This run uses the IHP SG13G2 PDK with a modified .lib file. The gates' delay, capacitance and power values were changed, so the results differ from those of the original IHP SG13G2. The other PDK files (.lef, .gds, wire RC) are unchanged.

===== src/rtl/pipe_sched_pkg.sv =====
// Shared opcode map, FSM encoding and source/destination decode for the
// pipeline issue scheduler.
package pipe_sched_pkg;

    localparam int CODE_W = 6;

    localparam logic [CODE_W-1:0] OP_RTYPE = 6'h00;
    localparam logic [CODE_W-1:0] OP_ADDI  = 6'h01;
    localparam logic [CODE_W-1:0] OP_LW    = 6'h02;
    localparam logic [CODE_W-1:0] OP_SW    = 6'h03;
    localparam logic [CODE_W-1:0] OP_NOP   = 6'h3E;
    localparam logic [CODE_W-1:0] OP_HALT  = 6'h3F;

    localparam logic [1:0] ST_IDLE   = 2'd0;
    localparam logic [1:0] ST_RUN    = 2'd1;
    localparam logic [1:0] ST_DRAIN  = 2'd2;
    localparam logic [1:0] ST_HALTED = 2'd3;

    typedef struct packed {
        logic uses_i;
        logic uses_j;
        logic uses_k;
        logic writes_i;
    } reg_use_t;

    // Unlisted opcodes fall into the default arm and behave as NOP.
    function automatic reg_use_t src_dst_decode(input logic [CODE_W-1:0] i_code);
        reg_use_t use_s;
        case (i_code)
            OP_RTYPE:       use_s = 4'b0111;
            OP_ADDI, OP_LW: use_s = 4'b0101;
            OP_SW:          use_s = 4'b1100;
            default:        use_s = 4'b0000;
        endcase
        return use_s;
    endfunction

endpackage


===== src/rtl/pipe_scoreboard.sv =====
// Shift-register scoreboard of destinations in flight in stages 1-4, with the
// read-after-write compare against stages 1-3.
module pipe_scoreboard
    import pipe_sched_pkg::*;
#(
    parameter int REG_SIZE = 5
) (
    input  logic                clk,
    input  logic                rst_n,
    input  logic                push_v,
    input  logic [REG_SIZE-1:0] push_r,
    input  logic [REG_SIZE-1:0] src_i,
    input  logic [REG_SIZE-1:0] src_j,
    input  logic [REG_SIZE-1:0] src_k,
    input  logic                use_i,
    input  logic                use_j,
    input  logic                use_k,
    output logic                hazard,
    output logic                empty
);

    logic [4:1]          sb_v_r;
    logic [REG_SIZE-1:0] sb_r_r [1:4];
    logic                hit_i_s;
    logic                hit_j_s;
    logic                hit_k_s;

    // Stages 1-4 never stall, so the scoreboard shifts on every clock.
    always_ff @(posedge clk or negedge rst_n) begin
        if (!rst_n) begin
            sb_v_r <= 4'b0000;
            for (int k = 1; k <= 4; k++) begin
                sb_r_r[k] <= {REG_SIZE{1'b0}};
            end
        end else begin
            sb_v_r    <= {sb_v_r[3:1], push_v};
            sb_r_r[1] <= push_r;
            for (int k = 2; k <= 4; k++) begin
                sb_r_r[k] <= sb_r_r[k-1];
            end
        end
    end

    // Stage 4 is left out: its register-file write lands before the stage-1 read.
    always_comb begin
        hit_i_s = 1'b0;
        hit_j_s = 1'b0;
        hit_k_s = 1'b0;
        for (int k = 1; k <= 3; k++) begin
            if (sb_v_r[k]) begin
                hit_i_s = hit_i_s | (sb_r_r[k] == src_i);
                hit_j_s = hit_j_s | (sb_r_r[k] == src_j);
                hit_k_s = hit_k_s | (sb_r_r[k] == src_k);
            end else begin
                hit_i_s = hit_i_s;
                hit_j_s = hit_j_s;
                hit_k_s = hit_k_s;
            end
        end
        hazard = (use_i && (src_i != {REG_SIZE{1'b0}}) && hit_i_s)
              || (use_j && (src_j != {REG_SIZE{1'b0}}) && hit_j_s)
              || (use_k && (src_k != {REG_SIZE{1'b0}}) && hit_k_s);
        empty  = ~|sb_v_r;
    end

endmodule


===== src/rtl/pipe_hazard_sched.sv =====
// Issue scheduler for the 5-stage pipeline: PC/ID_Reg enables, RAW bubbles,
// start/halt/drain sequencing and bring-up counters.
module pipe_hazard_sched
    import pipe_sched_pkg::*;
#(
    parameter int CODE_SIZE = 6,
    parameter int REG_SIZE  = 5,
    parameter int CNT_SIZE  = 16
) (
    input  logic                 clk,
    input  logic                 rst_n,
    input  logic                 start,
    input  logic [CODE_SIZE-1:0] i_code_0,
    input  logic [REG_SIZE-1:0]  r_i_0,
    input  logic [REG_SIZE-1:0]  r_j_0,
    input  logic [REG_SIZE-1:0]  r_k_0,
    output logic                 p_enable,
    output logic                 i_enable,
    output logic                 bubble,
    output logic                 done,
    output logic [CNT_SIZE-1:0]  stall_cnt,
    output logic [CNT_SIZE-1:0]  instr_cnt
);

    logic [1:0]          state_r;
    logic [1:0]          state_nxt_s;
    logic                armed_r;
    logic [CODE_W-1:0]   code_s;
    reg_use_t            use_s;
    logic                is_halt_s;
    logic                hazard_s;
    logic                empty_s;
    logic                issue_s;
    logic                stall_inc_s;
    logic                push_v_s;
    logic [REG_SIZE-1:0] push_r_s;
    logic [CNT_SIZE-1:0] stall_cnt_r;
    logic [CNT_SIZE-1:0] instr_cnt_r;

    assign code_s      = CODE_W'(i_code_0);
    assign use_s       = src_dst_decode(code_s);
    assign is_halt_s   = (code_s == OP_HALT);
    assign issue_s     = (state_r == ST_RUN) && !hazard_s && !is_halt_s;
    assign stall_inc_s = (state_r == ST_RUN) && hazard_s && !is_halt_s;
    assign push_v_s    = issue_s && use_s.writes_i && (r_i_0 != {REG_SIZE{1'b0}});
    assign push_r_s    = push_v_s ? r_i_0 : {REG_SIZE{1'b0}};

    pipe_scoreboard #(
        .REG_SIZE (REG_SIZE)
    ) u_scoreboard (
        .clk    (clk),
        .rst_n  (rst_n),
        .push_v (push_v_s),
        .push_r (push_r_s),
        .src_i  (r_i_0),
        .src_j  (r_j_0),
        .src_k  (r_k_0),
        .use_i  (use_s.uses_i),
        .use_j  (use_s.uses_j),
        .use_k  (use_s.uses_k),
        .hazard (hazard_s),
        .empty  (empty_s)
    );

    // Next-state logic; start is only honoured once a clock has passed since reset.
    always_comb begin
        state_nxt_s = state_r;
        case (state_r)
            ST_IDLE: begin
                if (start && armed_r) state_nxt_s = ST_RUN;
                else                  state_nxt_s = ST_IDLE;
            end
            ST_RUN: begin
                if (is_halt_s) state_nxt_s = ST_DRAIN;
                else           state_nxt_s = ST_RUN;
            end
            ST_DRAIN: begin
                if (empty_s) state_nxt_s = ST_HALTED;
                else         state_nxt_s = ST_DRAIN;
            end
            ST_HALTED: state_nxt_s = ST_HALTED;
            default:   state_nxt_s = ST_IDLE;
        endcase
    end

    // State register and reset-release arming flag.
    always_ff @(posedge clk or negedge rst_n) begin
        if (!rst_n) begin
            state_r <= ST_IDLE;
            armed_r <= 1'b0;
        end else begin
            state_r <= state_nxt_s;
            armed_r <= 1'b1;
        end
    end

    // Saturating stall and issue counters.
    always_ff @(posedge clk or negedge rst_n) begin
        if (!rst_n) begin
            stall_cnt_r <= {CNT_SIZE{1'b0}};
            instr_cnt_r <= {CNT_SIZE{1'b0}};
        end else begin
            if (stall_inc_s && (stall_cnt_r != {CNT_SIZE{1'b1}})) begin
                stall_cnt_r <= stall_cnt_r + CNT_SIZE'(1);
            end else begin
                stall_cnt_r <= stall_cnt_r;
            end
            if (issue_s && (instr_cnt_r != {CNT_SIZE{1'b1}})) begin
                instr_cnt_r <= instr_cnt_r + CNT_SIZE'(1);
            end else begin
                instr_cnt_r <= instr_cnt_r;
            end
        end
    end

    assign p_enable  = issue_s;
    assign bubble    = !issue_s;
    assign i_enable  = (state_r == ST_RUN) || (state_r == ST_DRAIN);
    assign done      = (state_r == ST_HALTED);
    assign stall_cnt = stall_cnt_r;
    assign instr_cnt = instr_cnt_r;

endmodule


===== config.mk =====
export PLATFORM = ihp-sg13g2
export DESIGN_NAME = pipe_hazard_sched
export DESIGN_NICKNAME = d
export VERILOG_FILES = /design/src/rtl/pipe_sched_pkg.sv /design/src/rtl/pipe_scoreboard.sv /design/src/rtl/pipe_hazard_sched.sv
export SDC_FILE = /design/constraint.sdc
export NUM_CORES = 1
export LEC_CHECK = 0
export BUFFER_PORTS_ARGS = -buffer_cell sg13g2_buf_2
export CELL_PAD_IN_SITES_DETAIL_PLACEMENT = 1
export CELL_PAD_IN_SITES_GLOBAL_PLACEMENT = 1
export CORE_ASPECT_RATIO = 1.4
export CORE_UTILIZATION = 45
export DETAILED_ROUTE_END_ITERATION = 10
export LIB_FILES = /design/modified/sg13g2_stdcell_typ_1p20V_25C.lib
export PLACE_DENSITY = 0.87
export SYNTH_ARGS = -nofsm -noshare
export SYNTH_HDL_FRONTEND = slang
export SYNTH_SLANG_ARGS = --single-unit

===== constraint.sdc =====
create_clock -name clk -period 2.1 [get_ports clk]
set_input_delay 0.21 -clock clk [delete_from_list [all_inputs] [get_ports clk]]
set_output_delay 0.21 -clock clk [all_outputs]
set_load 0.1 [all_outputs]

===== ihp-sg13g2_excerpts/config.mk =====
# Some lines of ihp-sg13g2/config.mk
# A value set with ?= is a default, which the design's own settings replace.
export DONT_USE_CELLS += \
sg13g2_lgcp_1 \
sg13g2_sighold \
sg13g2_slgcp_1 \
sg13g2_dfrbp_2
export IO_PLACER_V ?= Metal2
export IO_PLACER_H ?= Metal3
export CORE_MARGIN ?= 17.5
export PLACE_DENSITY ?= 0.65
export MIN_ROUTING_LAYER    ?= Metal2
export MAX_ROUTING_LAYER    ?= Metal5

===== ihp-sg13g2_excerpts/tech.lef =====
# Some lines of ihp-sg13g2/lef/sg13g2_tech.lef
LAYER Metal1
  TYPE ROUTING ;
  DIRECTION HORIZONTAL ;
  PITCH 0.42 ;
  WIDTH 0.16 ;
END Metal1
LAYER Metal2
  TYPE ROUTING ;
  DIRECTION VERTICAL ;
  PITCH 0.48 ;
  WIDTH 0.20 ;
END Metal2
LAYER Metal3
  TYPE ROUTING ;
  DIRECTION HORIZONTAL ;
  PITCH 0.42 ;
  WIDTH 0.20 ;
END Metal3
LAYER Metal4
  TYPE ROUTING ;
  DIRECTION VERTICAL ;
  PITCH 0.48 ;
  WIDTH 0.20 ;
END Metal4
LAYER Metal5
  TYPE ROUTING ;
  DIRECTION HORIZONTAL ;
  PITCH 0.42 ;
  WIDTH 0.20 ;
END Metal5
# Some lines of ihp-sg13g2/lef/sg13g2_stdcell.lef
SITE CoreSite
  CLASS CORE ;
  SIZE 0.48 BY 3.78 ;
END CoreSite

===== ihp-sg13g2_excerpts/setRC.tcl =====
# Some lines of ihp-sg13g2/setRC.tcl
# kohm/um and pF/um, for estimates until the routed wires are extracted.
set_layer_rc -layer Metal2 -resistance 2.53519E-03 -capacitance 1.69121E-04
set_layer_rc -layer Metal3 -resistance 1.54329E-03 -capacitance 1.82832E-04
set_layer_rc -layer Metal4 -resistance 6.31424E-04 -capacitance 1.66454E-04
set_layer_rc -layer Metal5 -resistance 6.84051E-04 -capacitance 8.57431E-05
set_wire_rc -signal -resistance 2.07259E-03 -capacitance 1.73072E-04
set_wire_rc -clock -resistance 2.48603E-03 -capacitance 1.44812E-04

===== ihp-sg13g2_excerpts/modified/cells.lib =====
/* Modified .lib (not the original IHP SG13G2 values) */
/* Excerpt of the modified library that the flow read. Cells: for some kinds of gate, the type with
   the most instances after synthesis of the first run. It also covers part of the worst setup path
   after synthesis of the first run. Some of that path's arcs have their delay table, with only the
   index points near the path's slews and loads. Of an arc's conditions, only those that set its
   delay on the path are kept. The other tables are samples, cut to their first index points. Other
   cells, attributes and tables are omitted. */
/* /design/modified/sg13g2_stdcell_typ_1p20V_25C.lib (modified) */
library (sg13g2_stdcell_typ_1p20V_25C) {
  delay_model : table_lookup;
  capacitive_load_unit (1,pf);
  leakage_power_unit : "1pW";
  time_unit : "1ns";
  voltage_unit : "1V";
  nom_voltage : 1.2;
  power_lut_template (POWER_7x7ds1) {
    variable_1 : input_transition_time;
    variable_2 : total_output_net_capacitance;
  }
  lu_table_template (TIMING_DELAY_7x7ds1) {
    variable_1 : input_net_transition;
    variable_2 : total_output_net_capacitance;
  }
  power_lut_template (passive_POWER_7x1ds1) {
    variable_1 : input_transition_time;
  }
  cell (sg13g2_a22oi_1) {
    area : 10.8486;
    cell_leakage_power : 301.337;
    pin (Y) {
      direction : "output";
      function : "!((A1*A2)+(B1*B2))";
      timing () {
        related_pin : "A1";
        timing_sense : negative_unate;
        timing_type : combinational;
        cell_rise (TIMING_DELAY_7x7ds1) {
          index_1 ("0.0186, 0.0966, 0.174");
          index_2 ("0.001, 0.0234");
          values ( \
            "0.0692164, 0.237504", \
            "0.104996, 0.280136", \
            "0.126273, 0.315621" \
          );
        }
      }
    }
    pin (A1) {
      direction : "input";
      capacitance : 0.00276221;
    }
    pin (A2) {
      direction : "input";
      capacitance : 0.00275516;
    }
    pin (B1) {
      direction : "input";
      capacitance : 0.0027037;
    }
    pin (B2) {
      direction : "input";
      capacitance : 0.0026837;
    }
  }
  cell (sg13g2_and2_1) {
    area : 9.072;
    cell_leakage_power : 260.083;
    pin (X) {
      direction : "output";
      function : "(A*B)";
    }
    pin (A) {
      direction : "input";
      capacitance : 0.00216118;
    }
    pin (B) {
      direction : "input";
      capacitance : 0.0021557;
    }
  }
  cell (sg13g2_and4_1) {
    area : 14.5152;
    pin (X) {
      direction : "output";
      function : "(A*B*C*D)";
      timing () {
        related_pin : "C";
        timing_sense : positive_unate;
        timing_type : combinational;
        cell_rise (TIMING_DELAY_7x7ds1) {
          index_1 ("0.0186, 0.0966, 0.174, 0.3294, 0.6408, 1.263");
          index_2 ("0.001, 0.0234");
          values ( \
            "0.118039, 0.190436", \
            "0.142667, 0.215315", \
            "0.161438, 0.235085", \
            "0.190992, 0.267387", \
            "0.235071, 0.316253", \
            "0.29391, 0.387571" \
          );
        }
      }
    }
    pin (A) {
      direction : "input";
      capacitance : 0.0020143;
    }
    pin (B) {
      direction : "input";
      capacitance : 0.00212142;
    }
    pin (C) {
      direction : "input";
      capacitance : 0.00211751;
    }
    pin (D) {
      direction : "input";
      capacitance : 0.00212428;
    }
  }
  cell (sg13g2_buf_1) {
    area : 7.2576;
    cell_leakage_power : 124.658;
    pin (X) {
      direction : "output";
      function : "A";
      timing () {
        related_pin : "A";
        timing_sense : positive_unate;
        timing_type : combinational;
        cell_fall (TIMING_DELAY_7x7ds1) {
          index_1 ("0.174, 0.3294");
          index_2 ("0.0234, 0.039");
          values ( \
            "0.147118, 0.17867", \
            "0.17513, 0.206597" \
          );
        }
      }
    }
    pin (A) {
      direction : "input";
      capacitance : 0.00158437;
    }
  }
  cell (sg13g2_dfrbpq_1) {
    area : 48.9888;
    cell_leakage_power : 811.72;
    pin (Q) {
      direction : "output";
      function : "IQ";
      timing () {
        related_pin : "CLK";
        timing_sense : non_unate;
        timing_type : rising_edge;
        cell_rise (TIMING_DELAY_7x7ds1) {
          index_1 ("0.0186, 0.0966");
          index_2 ("0.0648, 0.108, 0.18, 0.3");
          values ( \
            "0.319905, 0.43347, 0.622688, 0.937906", \
            "0.355914, 0.469554, 0.658892, 0.974728" \
          );
        }
      }
    }
    pin (CLK) {
      direction : "input";
      capacitance : 0.00290816;
      internal_power () {
        rise_power (passive_POWER_7x1ds1) {
          index_1 ("0.0186, 0.0966, 0.174");
          values ( \
            "0.0183377, 0.0176964, 0.0177403" \
          );
        }
      }
    }
    pin (D) {
      direction : "input";
      capacitance : 0.0014906;
    }
    pin (RESET_B) {
      direction : "input";
      capacitance : 0.00534099;
    }
    ff (IQ,IQN) {
      clear : "RESET_B'";
      clocked_on : "CLK";
      next_state : "D";
    }
  }
  cell (sg13g2_inv_1) {
    area : 5.4432;
    cell_leakage_power : 144.277;
    pin (Y) {
      direction : "output";
      function : "!(A)";
      timing () {
        related_pin : "A";
        timing_sense : negative_unate;
        timing_type : combinational;
        cell_rise (TIMING_DELAY_7x7ds1) {
          index_1 ("0.0186, 0.0966, 0.174");
          index_2 ("0.001, 0.0234");
          values ( \
            "0.0316696, 0.130741", \
            "0.0613434, 0.196164", \
            "0.0761673, 0.247986" \
          );
        }
      }
    }
    pin (A) {
      direction : "input";
      capacitance : 0.00275275;
    }
  }
  cell (sg13g2_mux2_1) {
    area : 18.144;
    cell_leakage_power : 468.044;
    pin (X) {
      direction : "output";
      function : "(!S*A0)+(S*A1)";
      timing () {
        related_pin : "A0";
        timing_sense : positive_unate;
        timing_type : combinational;
        cell_rise (TIMING_DELAY_7x7ds1) {
          index_1 ("0.0186, 0.0966, 0.174");
          index_2 ("0.001, 0.0234, 0.039");
          values ( \
            "0.0707639, 0.134018, 0.173778", \
            "0.102573, 0.166126, 0.205972", \
            "0.12422, 0.188572, 0.228546" \
          );
        }
      }
    }
    pin (A0) {
      direction : "input";
      capacitance : 0.00216883;
    }
    pin (A1) {
      direction : "input";
      capacitance : 0.00225;
    }
    pin (S) {
      direction : "input";
      capacitance : 0.00393924;
    }
  }
  cell (sg13g2_nand4_1) {
    area : 10.8864;
    cell_leakage_power : 111.718;
    pin (Y) {
      direction : "output";
      function : "!(A*B*C*D)";
      timing () {
        related_pin : "C";
        timing_sense : negative_unate;
        timing_type : combinational;
        cell_rise (TIMING_DELAY_7x7ds1) {
          index_1 ("0.0186, 0.0966");
          index_2 ("0.001, 0.0234");
          values ( \
            "0.0411024, 0.120384", \
            "0.0795687, 0.174158" \
          );
        }
      }
      internal_power () {
        related_pin : "D";
        rise_power (POWER_7x7ds1) {
          index_1 ("0.0186, 0.0966, 0.174");
          index_2 ("0.001, 0.0234");
          values ( \
            "0.00311181, 0.00306183", \
            "0.00284223, 0.00295091", \
            "0.0028724, 0.0028767" \
          );
        }
      }
    }
    pin (A) {
      direction : "input";
      capacitance : 0.00301458;
    }
    pin (B) {
      direction : "input";
      capacitance : 0.00316086;
    }
    pin (C) {
      direction : "input";
      capacitance : 0.00318052;
    }
    pin (D) {
      direction : "input";
      capacitance : 0.00314931;
    }
  }
  cell (sg13g2_nor4_1) {
    area : 10.8864;
    cell_leakage_power : 172.588;
    pin (Y) {
      direction : "output";
      function : "!(A+B+C+D)";
      timing () {
        related_pin : "A";
        timing_sense : negative_unate;
        timing_type : combinational;
        cell_rise (TIMING_DELAY_7x7ds1) {
          index_1 ("0.0186, 0.0966");
          index_2 ("0.001, 0.0234, 0.039");
          values ( \
            "0.173805, 0.573903, 0.848955", \
            "0.211742, 0.613009, 0.888757" \
          );
        }
      }
    }
    pin (A) {
      direction : "input";
      capacitance : 0.00241927;
    }
    pin (B) {
      direction : "input";
      capacitance : 0.00243243;
    }
    pin (C) {
      direction : "input";
      capacitance : 0.00240759;
    }
    pin (D) {
      direction : "input";
      capacitance : 0.0022944;
    }
  }
  cell (sg13g2_o21ai_1) {
    area : 9.072;
    cell_leakage_power : 281.141;
    pin (Y) {
      direction : "output";
      function : "!((A1+A2)*B1)";
      timing () {
        related_pin : "A1";
        timing_sense : negative_unate;
        timing_type : combinational;
        cell_rise (TIMING_DELAY_7x7ds1) {
          index_1 ("0.0186, 0.0966, 0.174");
          index_2 ("0.001, 0.0234");
          values ( \
            "0.0735256, 0.24599", \
            "0.104883, 0.281635", \
            "0.125272, 0.312142" \
          );
        }
      }
    }
    pin (A1) {
      direction : "input";
      capacitance : 0.00289953;
    }
    pin (A2) {
      direction : "input";
      capacitance : 0.00287292;
    }
    pin (B1) {
      direction : "input";
      capacitance : 0.00276028;
    }
  }
  cell (sg13g2_or4_1) {
    area : 14.5152;
    cell_leakage_power : 166.306;
    pin (X) {
      direction : "output";
      function : "(A+B+C+D)";
      timing () {
        related_pin : "A";
        timing_sense : positive_unate;
        timing_type : combinational;
        cell_rise (TIMING_DELAY_7x7ds1) {
          index_1 ("0.0186, 0.0966");
          index_2 ("0.001, 0.0234");
          values ( \
            "0.0587685, 0.119356", \
            "0.0962481, 0.156703" \
          );
        }
      }
    }
    pin (A) {
      direction : "input";
      capacitance : 0.00212204;
    }
    pin (B) {
      direction : "input";
      capacitance : 0.00204766;
    }
    pin (C) {
      direction : "input";
      capacitance : 0.0020208;
    }
    pin (D) {
      direction : "input";
      capacitance : 0.00195348;
    }
  }
  cell (sg13g2_tiehi) {
    area : 7.2576;
    cell_leakage_power : 104.519;
    pin (L_HI) {
      direction : "output";
      function : "1";
    }
  }
  cell (sg13g2_xnor2_1) {
    area : 14.5152;
    pin (Y) {
      direction : "output";
      function : "!(A^B)";
      timing () {
        related_pin : "B";
        timing_sense : positive_unate;
        timing_type : combinational;
        when : "A";
        cell_rise (TIMING_DELAY_7x7ds1) {
          index_1 ("0.0186, 0.0966, 0.174, 0.3294");
          index_2 ("0.001, 0.0234");
          values ( \
            "0.0898549, 0.178063", \
            "0.132437, 0.222634", \
            "0.160616, 0.251993", \
            "0.20042, 0.295093" \
          );
        }
      }
    }
    pin (A) {
      direction : "input";
      capacitance : 0.00483474;
    }
    pin (B) {
      direction : "input";
      capacitance : 0.00437595;
    }
  }
  cell (sg13g2_xor2_1) {
    area : 14.5152;
    cell_leakage_power : 264.288;
    pin (X) {
      direction : "output";
      function : "(A^B)";
      internal_power () {
        related_pin : "B";
        rise_power (POWER_7x7ds1) {
          index_1 ("0.0186, 0.0966, 0.174");
          index_2 ("0.001, 0.0234");
          values ( \
            "0.0100191, 0.00942874", \
            "0.00903654, 0.00895826", \
            "0.00881708, 0.00884694" \
          );
        }
      }
    }
    pin (A) {
      direction : "input";
      capacitance : 0.00494093;
    }
    pin (B) {
      direction : "input";
      capacitance : 0.00441662;
    }
  }
}

# results with the modified .lib
======== Cells and area after synthesis of the first run, for the excerpt's cell types ========
instances and area
  cell type                      number  area of all instances (sq um)
  dfrbpq_1                       54      2645.4
  xor2_1                         37      537.1
  xnor2_1                        34      493.5
  and2_1                         20      181.4
  nand4_1                        19      206.8
  nor4_1                         12      130.6
  and4_1                         8       116.1
  inv_1                          8       43.5
  a22oi_1                        5       54.2
  buf_1                          5       36.3
  mux2_1                         4       72.6
  o21ai_1                        4       36.3
  or4_1                          2       29.0
  tiehi                          1       7.3
  types not in the excerpt (17)  51      533.4
  all cells                      264     5123.7

======== Slew, load and delay along the worst setup path after synthesis of the first run ========
OpenSTA, ideal clock, no wires.
start of the path
  path kind ............................... register -> register
  launch clock arrival .................... 0.0000 ns
arc by arc
  cell type  arc       transitions   input transition (ns)  fanout  output load (pF)  arc delay (ns)
  dfrbpq_1   CLK to Q  rise to rise  0.0000                 5       0.1122            0.4359
  and4_1     C to X    rise to rise  0.4362                 3       0.0088            0.2332
  nand4_1    D to Y    rise to fall  0.0612                 1       0.0027            0.1362
  inv_1      A to Y    fall to rise  0.1585                 7       0.0196            0.2094
  and4_1     C to X    rise to rise  0.1695                 3       0.0098            0.1893
  nand4_1    D to Y    rise to fall  0.0643                 4       0.0106            0.2157
  buf_1      A to X    fall to fall  0.2592                 10      0.0304            0.1767
  nand4_1    C to Y    fall to rise  0.0932                 1       0.0044            0.0921
  xnor2_1    B to Y    rise to rise  0.1084                 1       0.0015            0.1387
end of the path
  arrival time ............................ 1.8274 ns
  data required time ...................... 1.9601 ns
  slack ................................... 0.1328 ns

# results with the modified .lib
==> flow_summary.toml, run 1 <==
[hold_path]
holdPathStages = 2
holdPathEnd = "u_scoreboard.sb_r_r[15]"
worstHoldStart = "r_i_0[0]"
hold_path.class = "in -> reg"

[critical_path]
r2r_end = "stall_cnt[1]"
critPathSlowestCell = "nor4_1"
critical_path_class = "reg -> out"
end_kind = "output pin"
cp_common_cell = "buf_2"
r2r_start = "u_scoreboard.sb_r_r[11]"
path_delay_family = "simple AND/OR/NAND/NOR gates"
crit_buf_inv = 3
worstPathRequired_ns = 1.89
crit_chain = "xor2_1 > nor4_1 > nand3_1 > a221oi_1 > buf_2 > nor4_2 > buf_1 > buf_2"
arrival_ns = 1.70
start_kind = "flip-flop"
crit_cells = 8
slowest_delay_ns = 0.26
cp_max_fo = 6
reg2reg_slack_ns = 0.25
reg2regPathDepth = 9

[placement]
dpl.hpwl_mm = 8.26
gp_congestion = 0.499
dpl_cell_area_mm2 = 0.00572
portBuffers = 59
place_inst = 334

[routing]
drt_first_pass_iters = 4
drc = 0
ant_nets = 0
viasPerCell = 6.41
vias = 2217
routedWlPerCell_um = 30.3
totalWireLength_mm = 10.5
drtIter0Drc = 133

[die]
core_mm2 = 0.0112
initial_core_util_pct = 45.8
pin_count = 60
rows = 33
die_h_um = 161
die_area_mm2 = 0.0202
tap_cells = 0
chipWidth_um = 125

[sta]
period_needed_ns = 1.91
drv_fanout = 0
hold_viol = 0
slew_viol_final = 0
worst_pin_slew_ns = 0.417
final.period_utilization_pct = 90.8
maxSlewHeadroom_pct = 83.4
final-setup-viol-count = 0
rsz0062_at_grt = "false"
fmax_mhz = 524
skew_ns = 0.00431
fin_setup_tns_ns = 0

[cells_and_area]
antenna_cells = 0
nets = 370
finish.instance_area_mm2 = 0.00588
finalNonFillerCells = 346
fin_util_pct = 52.5
drive_gt1_share_pct = 22.0
synthToLayoutAreaGrowth_pct = 14.8

[global_routing]
first_global_vias = 2339
grt_max_degree = 9
grt_pass1_wl_mm = 16.5
track_usage_pct = 7.49
antenna_found_initial = 0
grt-ovfl-total = 0

[pwr]
pwr-share-seq_pct = 70.0
comb_power_share_pct = 16.7
p_sw_share_pct = 18.4
vdd_drop_max_uv = 9530
power.share.clock_pct = 13.3
intPower_uw = 2940
p_sw_uw = 664
leakage_uw = 0.559
power.density_mw_per_mm2 = 613

[yosys]
syn_nets = 288
synth_top_area_share_pct = 51.6
synthesis.area_mm2 = 0.00512
postSynthAreaPerCell_um2 = 19.4
synth_cell_types = 31
ys_seq_area_share_pct = 51.6
synth-seq-cells = 54
synth_flop_cell = "dfrbpq_1"
yosysWarnings = 1
yosysTopAreaCell = "dfrbpq_1"
ys_top_cells_by_area = "dfrbpq_1 52%, xor2_1 10%, xnor2_1 9.6%"
syn_inst = 264

[clock_network]
cts_buffers = 9
clkTransAtPathRegs_ns = 0.04
cts_buffer_depth = 2
insertion_delay_ns = 0.20
cts_tree = "built"
clock-sinks = 54
cts_root_buf = "buf_4"
htreeDepth = 3

[outcome]
status = "finished, final reports clean"

[flow_run]
drv_cap = 0
-- metrics by stage --
stage	power, uW	worst slack [ns]	hold slack, ns
finish	3600	0.192	0.188
global route	3680	0.0267	0.165
CTS	3620	0.0988	0.177
detailed placement	3160	0.138	0.242
global placement	3150	0.199	0.242
floorplan	2980	0.133	0.205
-- repair_timing --
action | 4_1_cts | 5_1_grt
setup endpoints to repair | 0 | 4
setup buffers | 0 | 1
hold buffers | 0 | 0
resized for setup | 0 | 1
-- cells by family after synthesis --
logic type      after synthesis  share of synthesized area, %
compound gates               16                          3.36
xor+xnor                     71                          20.1
buf+inv                      16                          2.37
flops                        54                          51.6
mux                           4                          1.42
other cells                   1                         0.142
simple gates                102                          21.0
-- placed cells by master, fill, tap and decap left out, drive strengths merged, types with 3 or more instances in the layout --
cell,instances
buf,88
dfrbpq,54
xor2,37
xnor2,34
and2,20
nand4,19
nand3,19
nor4,14
inv,10
and4,8
nand2,6
a22oi,5
o21ai,4
and3,4
mux2,4
a21oi,4
nor2,3
-- routing by layer --
layer / wire length [um] / track usage (%)
Metal5: 2 / 0
Metal4: 178 / 0
Metal3: 3830 / 9.24
Metal2: 6480 / 22.4
-- how the worst max path moves through the flow --
stage / from / to / slack, ns
CTS: u_scoreboard.sb_r_r[12] / p_enable / 0.1
global route: u_scoreboard.sb_r_r[11] / bubble / 0.03
finish: u_scoreboard.sb_r_r[11] / p_enable / 0.19
floorplan: stall_cnt[0] / stall_cnt[3] / 0.13
detailed placement: r_j_0[2] / stall_cnt[1] / 0.14
global placement: r_j_0[0] / stall_cnt[1] / 0.20
-- registers in the layout (all words and copies together) (netlist names) --
name and flops:
state_r 2, instr_cnt 16, stall_cnt 16, u_scoreboard.sb_r_r 15
u_scoreboard.sb_v_r 4, armed_r 1
-- layout make-up --
class	instances	area, um2
clock buffers	9	131
clock inverters	2	10.9
fillers	769	5320
inverters	8	43.5
multi-input cells	193	2360
flip-flops and latches	54	2650
tie cells	1	7.26
repair buffers	79	682
-- Yosys cell counts (2+ instances only) --
master    number
a21o_1         2
nand3_1       19
xor2_1        37
nand2_1        6
xnor2_1       34
a21oi_1        3
and2_1        20
dfrbpq_1      54
nor2_1         2
buf_1          5
nor4_2         2
and4_1         8
or4_1          2
inv_1          8
mux2_1         4
nand4_1       19
a22oi_1        5
nor4_1        12
buf_2          2
and3_1         4
o21ai_1        4
nor2b_1        2
nor3_1         2
-- power groups by stage --
| stage | Sequential, uW | Combinational [uW] | Clock, uW |
|---|---|---|---|
| 2_1_floorplan | 2760 | 220 | 0 |
| 5_1_grt | 2530 | 632 | 522 |
| 3_5_place_dp | 2550 | 605 | 0 |
| 3_3_place_gp | 2550 | 597 | 0 |
| 6_report | 2520 | 602 | 478 |
| 4_1_cts | 2520 | 608 | 490 |
(Power assumes the default switching activity.)
==> run 2: changes to the inputs <==
--- a/config.mk
+++ b/config.mk
@@ -5,11 +5,12 @@
 export SDC_FILE = /design/constraint.sdc
 export NUM_CORES = 1
 export LEC_CHECK = 0
+export ABC_AREA = 1
 export BUFFER_PORTS_ARGS = -buffer_cell sg13g2_buf_2
 export CELL_PAD_IN_SITES_DETAIL_PLACEMENT = 1
 export CELL_PAD_IN_SITES_GLOBAL_PLACEMENT = 1
 export CORE_ASPECT_RATIO = 1.4
-export CORE_UTILIZATION = 45
+export CORE_UTILIZATION = 44
 export DETAILED_ROUTE_END_ITERATION = 10
 export LIB_FILES = /design/modified/sg13g2_stdcell_typ_1p20V_25C.lib
 export PLACE_DENSITY = 0.87
# results with the modified .lib
==> run 2 against run 1 <==
Compared with the run above:
- total power down 21%
- largest power group unchanged
- largest cell class is now multi-input gates
- first-iteration DRC count is 32% higher
- critical endpoint unchanged
- critical path type unchanged
- clock power grew 4.6%
==> flow_summary.toml, run 2 <==
[outcome]
status = "finished, final reports clean"

[pwr]
power.density_mw_per_mm2 = 441
comb_power_share_pct = 3.1
total_power_uw = 2860
intPower_uw = 2590
p_sw_share_pct = 9.56
vdd_drop_max_uv = 3770
pwr-share-seq_pct = 79.5
p_sw_uw = 274
leakage_uw = 0.622
power.share.clock_pct = 17.5

[sta]
slew_viol_final = 0
period_needed_ns = 1.91
hold_viol = 0
skew_ns = 0.00751
final.period_utilization_pct = 90.8
worst_pin_slew_ns = 0.271
rsz0062_at_grt = "false"
fin_setup_tns_ns = 0
drv_fanout = 0
fmax_mhz = 524
maxSlewHeadroom_pct = 89.2
final-setup-viol-count = 0

[yosys]
yosysTopAreaCell = "dfrbpq_1"
synth_top_area_share_pct = 46.7
synth_commonest_cells = "75 x nand2_1, 54 x dfrbpq_1, 36 x nand3_1"
synth_flop_cell = "dfrbpq_1"
yosysWarnings = 1
synth_most_common_cell = "nand2_1"
synthesis.area_mm2 = 0.00567
syn_inst = 378
ys_top_cells_by_area = "dfrbpq_1 47%, nand2_1 9.6%, xor2_1 7.9%"
postSynthAreaPerCell_um2 = 15.0
synth_cell_types = 30
syn_nets = 402
ys_seq_area_share_pct = 46.7
synth-seq-cells = 54

[cells_and_area]
synthToLayoutAreaGrowth_pct = 14.7
antenna_cells = 0
final_common_cell = "nand2_1"
nets = 493
drive_gt1_share_pct = 21.5
finish.instance_area_mm2 = 0.00650
fin_util_pct = 51.4
final_cell_mix = "75 x nand2_1, 63 x buf_2, 54 x dfrbpq_1, 36 x nand3_1, 34 x nor2_1"

[critical_path]
slowest_delay_ns = 0.26
reg2regPathDepth = 13
arrival_ns = 1.70
reg2reg_slack_ns = 0.24
start_kind = "flip-flop"
r2r_start = "instr_cnt[1]"
end_kind = "output pin"
cp_max_fo = 8
worstPathRequired_ns = 1.89
r2r_end = "instr_cnt[7]"
crit_chain = "xor2_1 > nor3_1 > nand2_1 > nand3_1 > nand2_1 > and2_1 > nand2_1 > nor2_1 > buf_2 > buf_2"
critPathSlowestCell = "dfrbpq_1"
cp_common_cell = "nand2_1"
critical_path_class = "reg -> out"

[global_routing]
first_global_vias = 2933
antenna_found_initial = 0
grt_max_degree = 9
grt-ovfl-total = 0
track_usage_pct = 7.99
grt_pass1_wl_mm = 19.8

[routing]
routedLengthmetal2_mm = 7.42
wl_metal4_um = 427
route.metal3.wl_mm = 4.77
vias = 2870
drt_first_pass_iters = 4
totalWireLength_mm = 12.6
viasPerCell = 6.12
ant_nets = 0
drtIter0Drc = 175
routedWlPerCell_um = 26.9
drc = 0

[hold_path]
hold_path.class = "in -> async"

[die]
initial_core_util_pct = 44.8
rows = 35
tap_cells = 0
chipWidth_um = 131
die_h_um = 169
pin_count = 60
core_mm2 = 0.0126
die_area_mm2 = 0.0222

[placement]
dpl.hpwl_mm = 9.88
dpl_cell_area_mm2 = 0.00630
portBuffers = 59
gp_congestion = 0.498

[clock_network]
cts_buffers = 9
cts_root_buf = "buf_4"
clock-sinks = 54
clkTransAtPathRegs_ns = 0.05
cts_tree = "built"
insertion_delay_ns = 0.20
htreeDepth = 3
cts_buffer_depth = 2

[flow_run]
drv_cap = 0
[run 2: cell count changes in the layout (fill, tap and decap cells not counted), moves of 6 or more]
cell,previous run,this run
nor4_1,11,4
nand3_1,19,36
and4_1,8,1
xnor2_1,34,16
nand4_1,19,5
nand2_2,0,15
nand2_1,6,75
o21ai_1,4,14
xor2_1,37,31
nor2_1,2,34
nor3_1,2,8
inv_1,10,30
and2_1,20,6
a21oi_1,3,11
[run 2: per-layer routing]
layer / global-route usage, % / part of all wire [%] / up-vias
Metal1: - / - / 1460
Metal2: 23.4 / 59 / 1347
Metal3: 10.1 / 38 / 63
Metal4: 0.410 / 3.4 / 0
Metal5: 0 / 0 / -
[run 2: worst max path at each step]
stage                          to                    start  slack [ns]  cells after the start
floorplan            instr_cnt[5]             instr_cnt[2]        0.06                     12
global placement    instr_cnt[11]             instr_cnt[1]        0.25                     13
detailed placement   instr_cnt[7]             instr_cnt[1]        0.17                     13
CTS                        bubble   u_scoreboard.sb_r_r[6]        0.08                     12
global route               bubble   u_scoreboard.sb_r_r[6]       0.003                     12
finish                   p_enable  u_scoreboard.sb_r_r[13]        0.19                     10
[run 2: timing repair]
item,in CTS,in global routing
hold buffers,0,0
setup endpoints to repair,0,10
setup buffers,0,6
resized for setup,0,5
[run 2: kinds of logic (layout without fill, tap and decap cells)]
group / after synthesis / count (layout) / share of synthesized area [%]
flops: 54 / 54 / 46.7
simple gates: 203 / 203 / 30.9
xor+xnor: 47 / 47 / 12.0
compound gates: 33 / 33 / 5.76
other cells: 1 / 1 / 0.128
buf+inv: 40 / 131 / 4.52
[run 2: cell type report]
cell class                 instances  area [um2]
inverter                          33         189
clock inverter                     2        10.9
clock buffer                       9         131
multi-input combinational        283        2770
tie                                1        7.26
fill                             918        6140
sequential                        54        2650
timing repair buffer              87         753
[run 2: metrics by stage]
stage	instances	hold slack (ns)	setup slack, ns
final	469	0.201	0.193
after detailed placement	452	0.234	0.166
after floorplan	378	0.199	0.0616
after global routing	469	0.193	0.00297
after global placement	452	0.234	0.251
after CTS	463	0.195	0.0818
[run 2: critical path: cells and delay by family (launching register included)]
family	cells	cell delay, ns
xor+xnor	1	0.21
buf+inv	2	0.35
simple gates	7	0.67
flops	1	0.26
[run 2: power groups by stage]
| stage | combinational (uW) | clock, uW | sequential [uW] |
|---|---|---|---|
| 2_1_floorplan | 28.3 | 0 | 2310 |
| 3_3_place_gp | 83.2 | 0 | 2310 |
| 3_5_place_dp | 86.4 | 0 | 2310 |
| 6_report | 87.7 | 500 | 2280 |
| 4_1_cts | 86.8 | 506 | 2280 |
| 5_1_grt | 94.8 | 542 | 2270 |
==> run 3: changes to the inputs <==
--- a/config.mk
+++ b/config.mk
@@ -7,12 +7,14 @@
 export LEC_CHECK = 0
 export ABC_AREA = 1
 export BUFFER_PORTS_ARGS = -buffer_cell sg13g2_buf_2
+export CAP_MARGIN = 20
 export CELL_PAD_IN_SITES_DETAIL_PLACEMENT = 1
 export CELL_PAD_IN_SITES_GLOBAL_PLACEMENT = 1
 export CORE_ASPECT_RATIO = 1.4
 export CORE_UTILIZATION = 44
 export DETAILED_ROUTE_END_ITERATION = 10
 export LIB_FILES = /design/modified/sg13g2_stdcell_typ_1p20V_25C.lib
+export MAX_ROUTING_LAYER = Metal4
 export PLACE_DENSITY = 0.87
 export SYNTH_ARGS = -nofsm -noshare
 export SYNTH_HDL_FRONTEND = slang
# results with the modified .lib
==> run 3 against run 2 <==
Compared with the run above:
- critical path depth is 1 higher
- clock-buffer cell count is the same
- combinational power about the same
- critical endpoint is now bubble
==> flow_summary.toml, run 3 (synthesis results as in run 2) <==
[outcome]
status = "finished, final reports clean"

[critical_path]
slowest_delay_ns = 0.26
cp_common_cell = "nand2_1"
critical_path_class = "reg -> out"
end_kind = "output pin"
path_delay_family = "simple AND/OR/NAND/NOR gates"
r2r_end = "instr_cnt[7]"
r2r_start = "instr_cnt[0]"
crit_chain = "xor2_1 > nor3_1 > nand2_1 > nand3_1 > nand2_1 > and2_1 > nand2_1 > nor2_1 > buf_2 > inv_2 > buf_4"
reg2regPathDepth = 13
critPathSlowestCell = "dfrbpq_1"
reg2reg_slack_ns = 0.23
arrival_ns = 1.68
crit_buf_inv = 3
worstPathRequired_ns = 1.89
cp_max_fo = 8
start_kind = "flip-flop"

[sta]
final.period_utilization_pct = 90.2
rsz0062_at_grt = "false"
drv_fanout = 0
setup_ws_ns = 0.206
fmax_mhz = 528
period_needed_ns = 1.89
slew_viol_final = 0
skew_ns = 0.00597
worst_pin_slew_ns = 0.265
fin_setup_tns_ns = 0
maxSlewHeadroom_pct = 89.4
hold_viol = 0
final-setup-viol-count = 0

[pwr]
p_sw_share_pct = 9.51
vdd_drop_max_uv = 3760
pwr-share-seq_pct = 79.5
leakage_uw = 0.622
comb_power_share_pct = 3.1
intPower_uw = 2590
power.density_mw_per_mm2 = 440
p_sw_uw = 272
power.share.clock_pct = 17.4

[die]
die_h_um = 169
initial_core_util_pct = 44.8
die_area_mm2 = 0.0222
core_mm2 = 0.0126
chipWidth_um = 131
rows = 35
pin_count = 60
tap_cells = 0

[cells_and_area]
nets = 493
fin_util_pct = 51.4
final_cell_mix = "75 x nand2_1, 63 x buf_2, 54 x dfrbpq_1, 36 x nand3_1, 34 x nor2_1"
synthToLayoutAreaGrowth_pct = 14.7
finalNonFillerCells = 469
drive_gt1_share_pct = 21.5
nFillCells = 918
finish.instance_area_mm2 = 0.00650
antenna_cells = 0
final_common_cell = "nand2_1"

[clock_network]
htreeDepth = 3
clock-sinks = 54
clkTransAtPathRegs_ns = 0.05
cts_root_buf = "buf_4"
cts_buffers = 9
cts_buffer_depth = 2
insertion_delay_ns = 0.20
cts_tree = "built"

[placement]
place_inst = 452
gp_congestion = 0.616
dpl_cell_area_mm2 = 0.00630
dpl.hpwl_mm = 9.88
pre_cts_ws_ns = 0.166
portBuffers = 59

[global_routing]
grt_pass1_wl_mm = 19.9
first_global_vias = 2942
grt-ovfl-total = 0
grt_max_degree = 9
antenna_found_initial = 0
track_usage_pct = 11.2

[routing]
drtIter0Drc = 203
routedWlPerCell_um = 26.7
ant_nets = 0
drc = 0
vias = 2869
viasPerCell = 6.12
drt_first_pass_iters = 4
totalWireLength_mm = 12.5

[hold_path]
hold_path.class = "in -> async"

[flow_run]
drv_cap = 0
==> run 3: cell counts in the layout (fill, tap and decap cells not counted) <==
Identical to the previous run, type by type.
==> run 3: how the worst max path moves through the flow <==
stage | startpoint | to | slack, ns | depth (start not counted)
floorplan | instr_cnt[2] | instr_cnt[5] | 0.06 | 12
global placement | instr_cnt[1] | instr_cnt[11] | 0.25 | 13
detailed placement | instr_cnt[1] | instr_cnt[7] | 0.17 | 13
CTS | u_scoreboard.sb_r_r[6] | bubble | 0.08 | 12
global route | u_scoreboard.sb_r_r[6] | bubble | 0.001 | 12
finish | u_scoreboard.sb_r_r[13] | bubble | 0.21 | 11
==> run 3: power by group through the flow <==
stage	combinational (uW)	sequential, uW	clock [uW]
2_1_floorplan	28.3	2310	0
4_1_cts	86.8	2280	506
6_report	87.5	2280	499
5_1_grt	94.8	2270	542
3_3_place_gp	83.2	2310	0
3_5_place_dp	86.4	2310	0
==> run 3: cell type report <==
cell class | instances | area (um2) | area share, %
tie cells | 1 | 7.26 | 0.112
inverters | 33 | 189 | 2.90
clock inverters | 2 | 10.9 | 0.167
flip-flops and latches | 54 | 2650 | 40.7
clock buffers | 9 | 131 | 2.01
multi-input cells | 283 | 2770 | 42.5
repair buffers | 87 | 753 | 11.6
==> run 3: layer usage <==
layer	wire (um)	up-vias	track usage, %
Metal1	-	1457	-
Metal2	7080	1324	23.5
Metal3	4780	88	10.0
Metal4	674	0	0.410
Metal5	0	-	-
==> run 3: what timing repair did <==
item / 4_1_cts / 5_1_grt
hold buffers: 0 / 0
resized for setup: 0 / 5
setup buffers: 0 / 6
endpoints found under the setup margin: 0 / 10
==> run 3: metrics by stage <==
step,total power (uW),hold slack [ns]
after floorplan,2340,0.199
after global placement,2390,0.234
after detailed placement,2390,0.234
after CTS,2870,0.195
after global routing,2910,0.193
final,2860,0.207
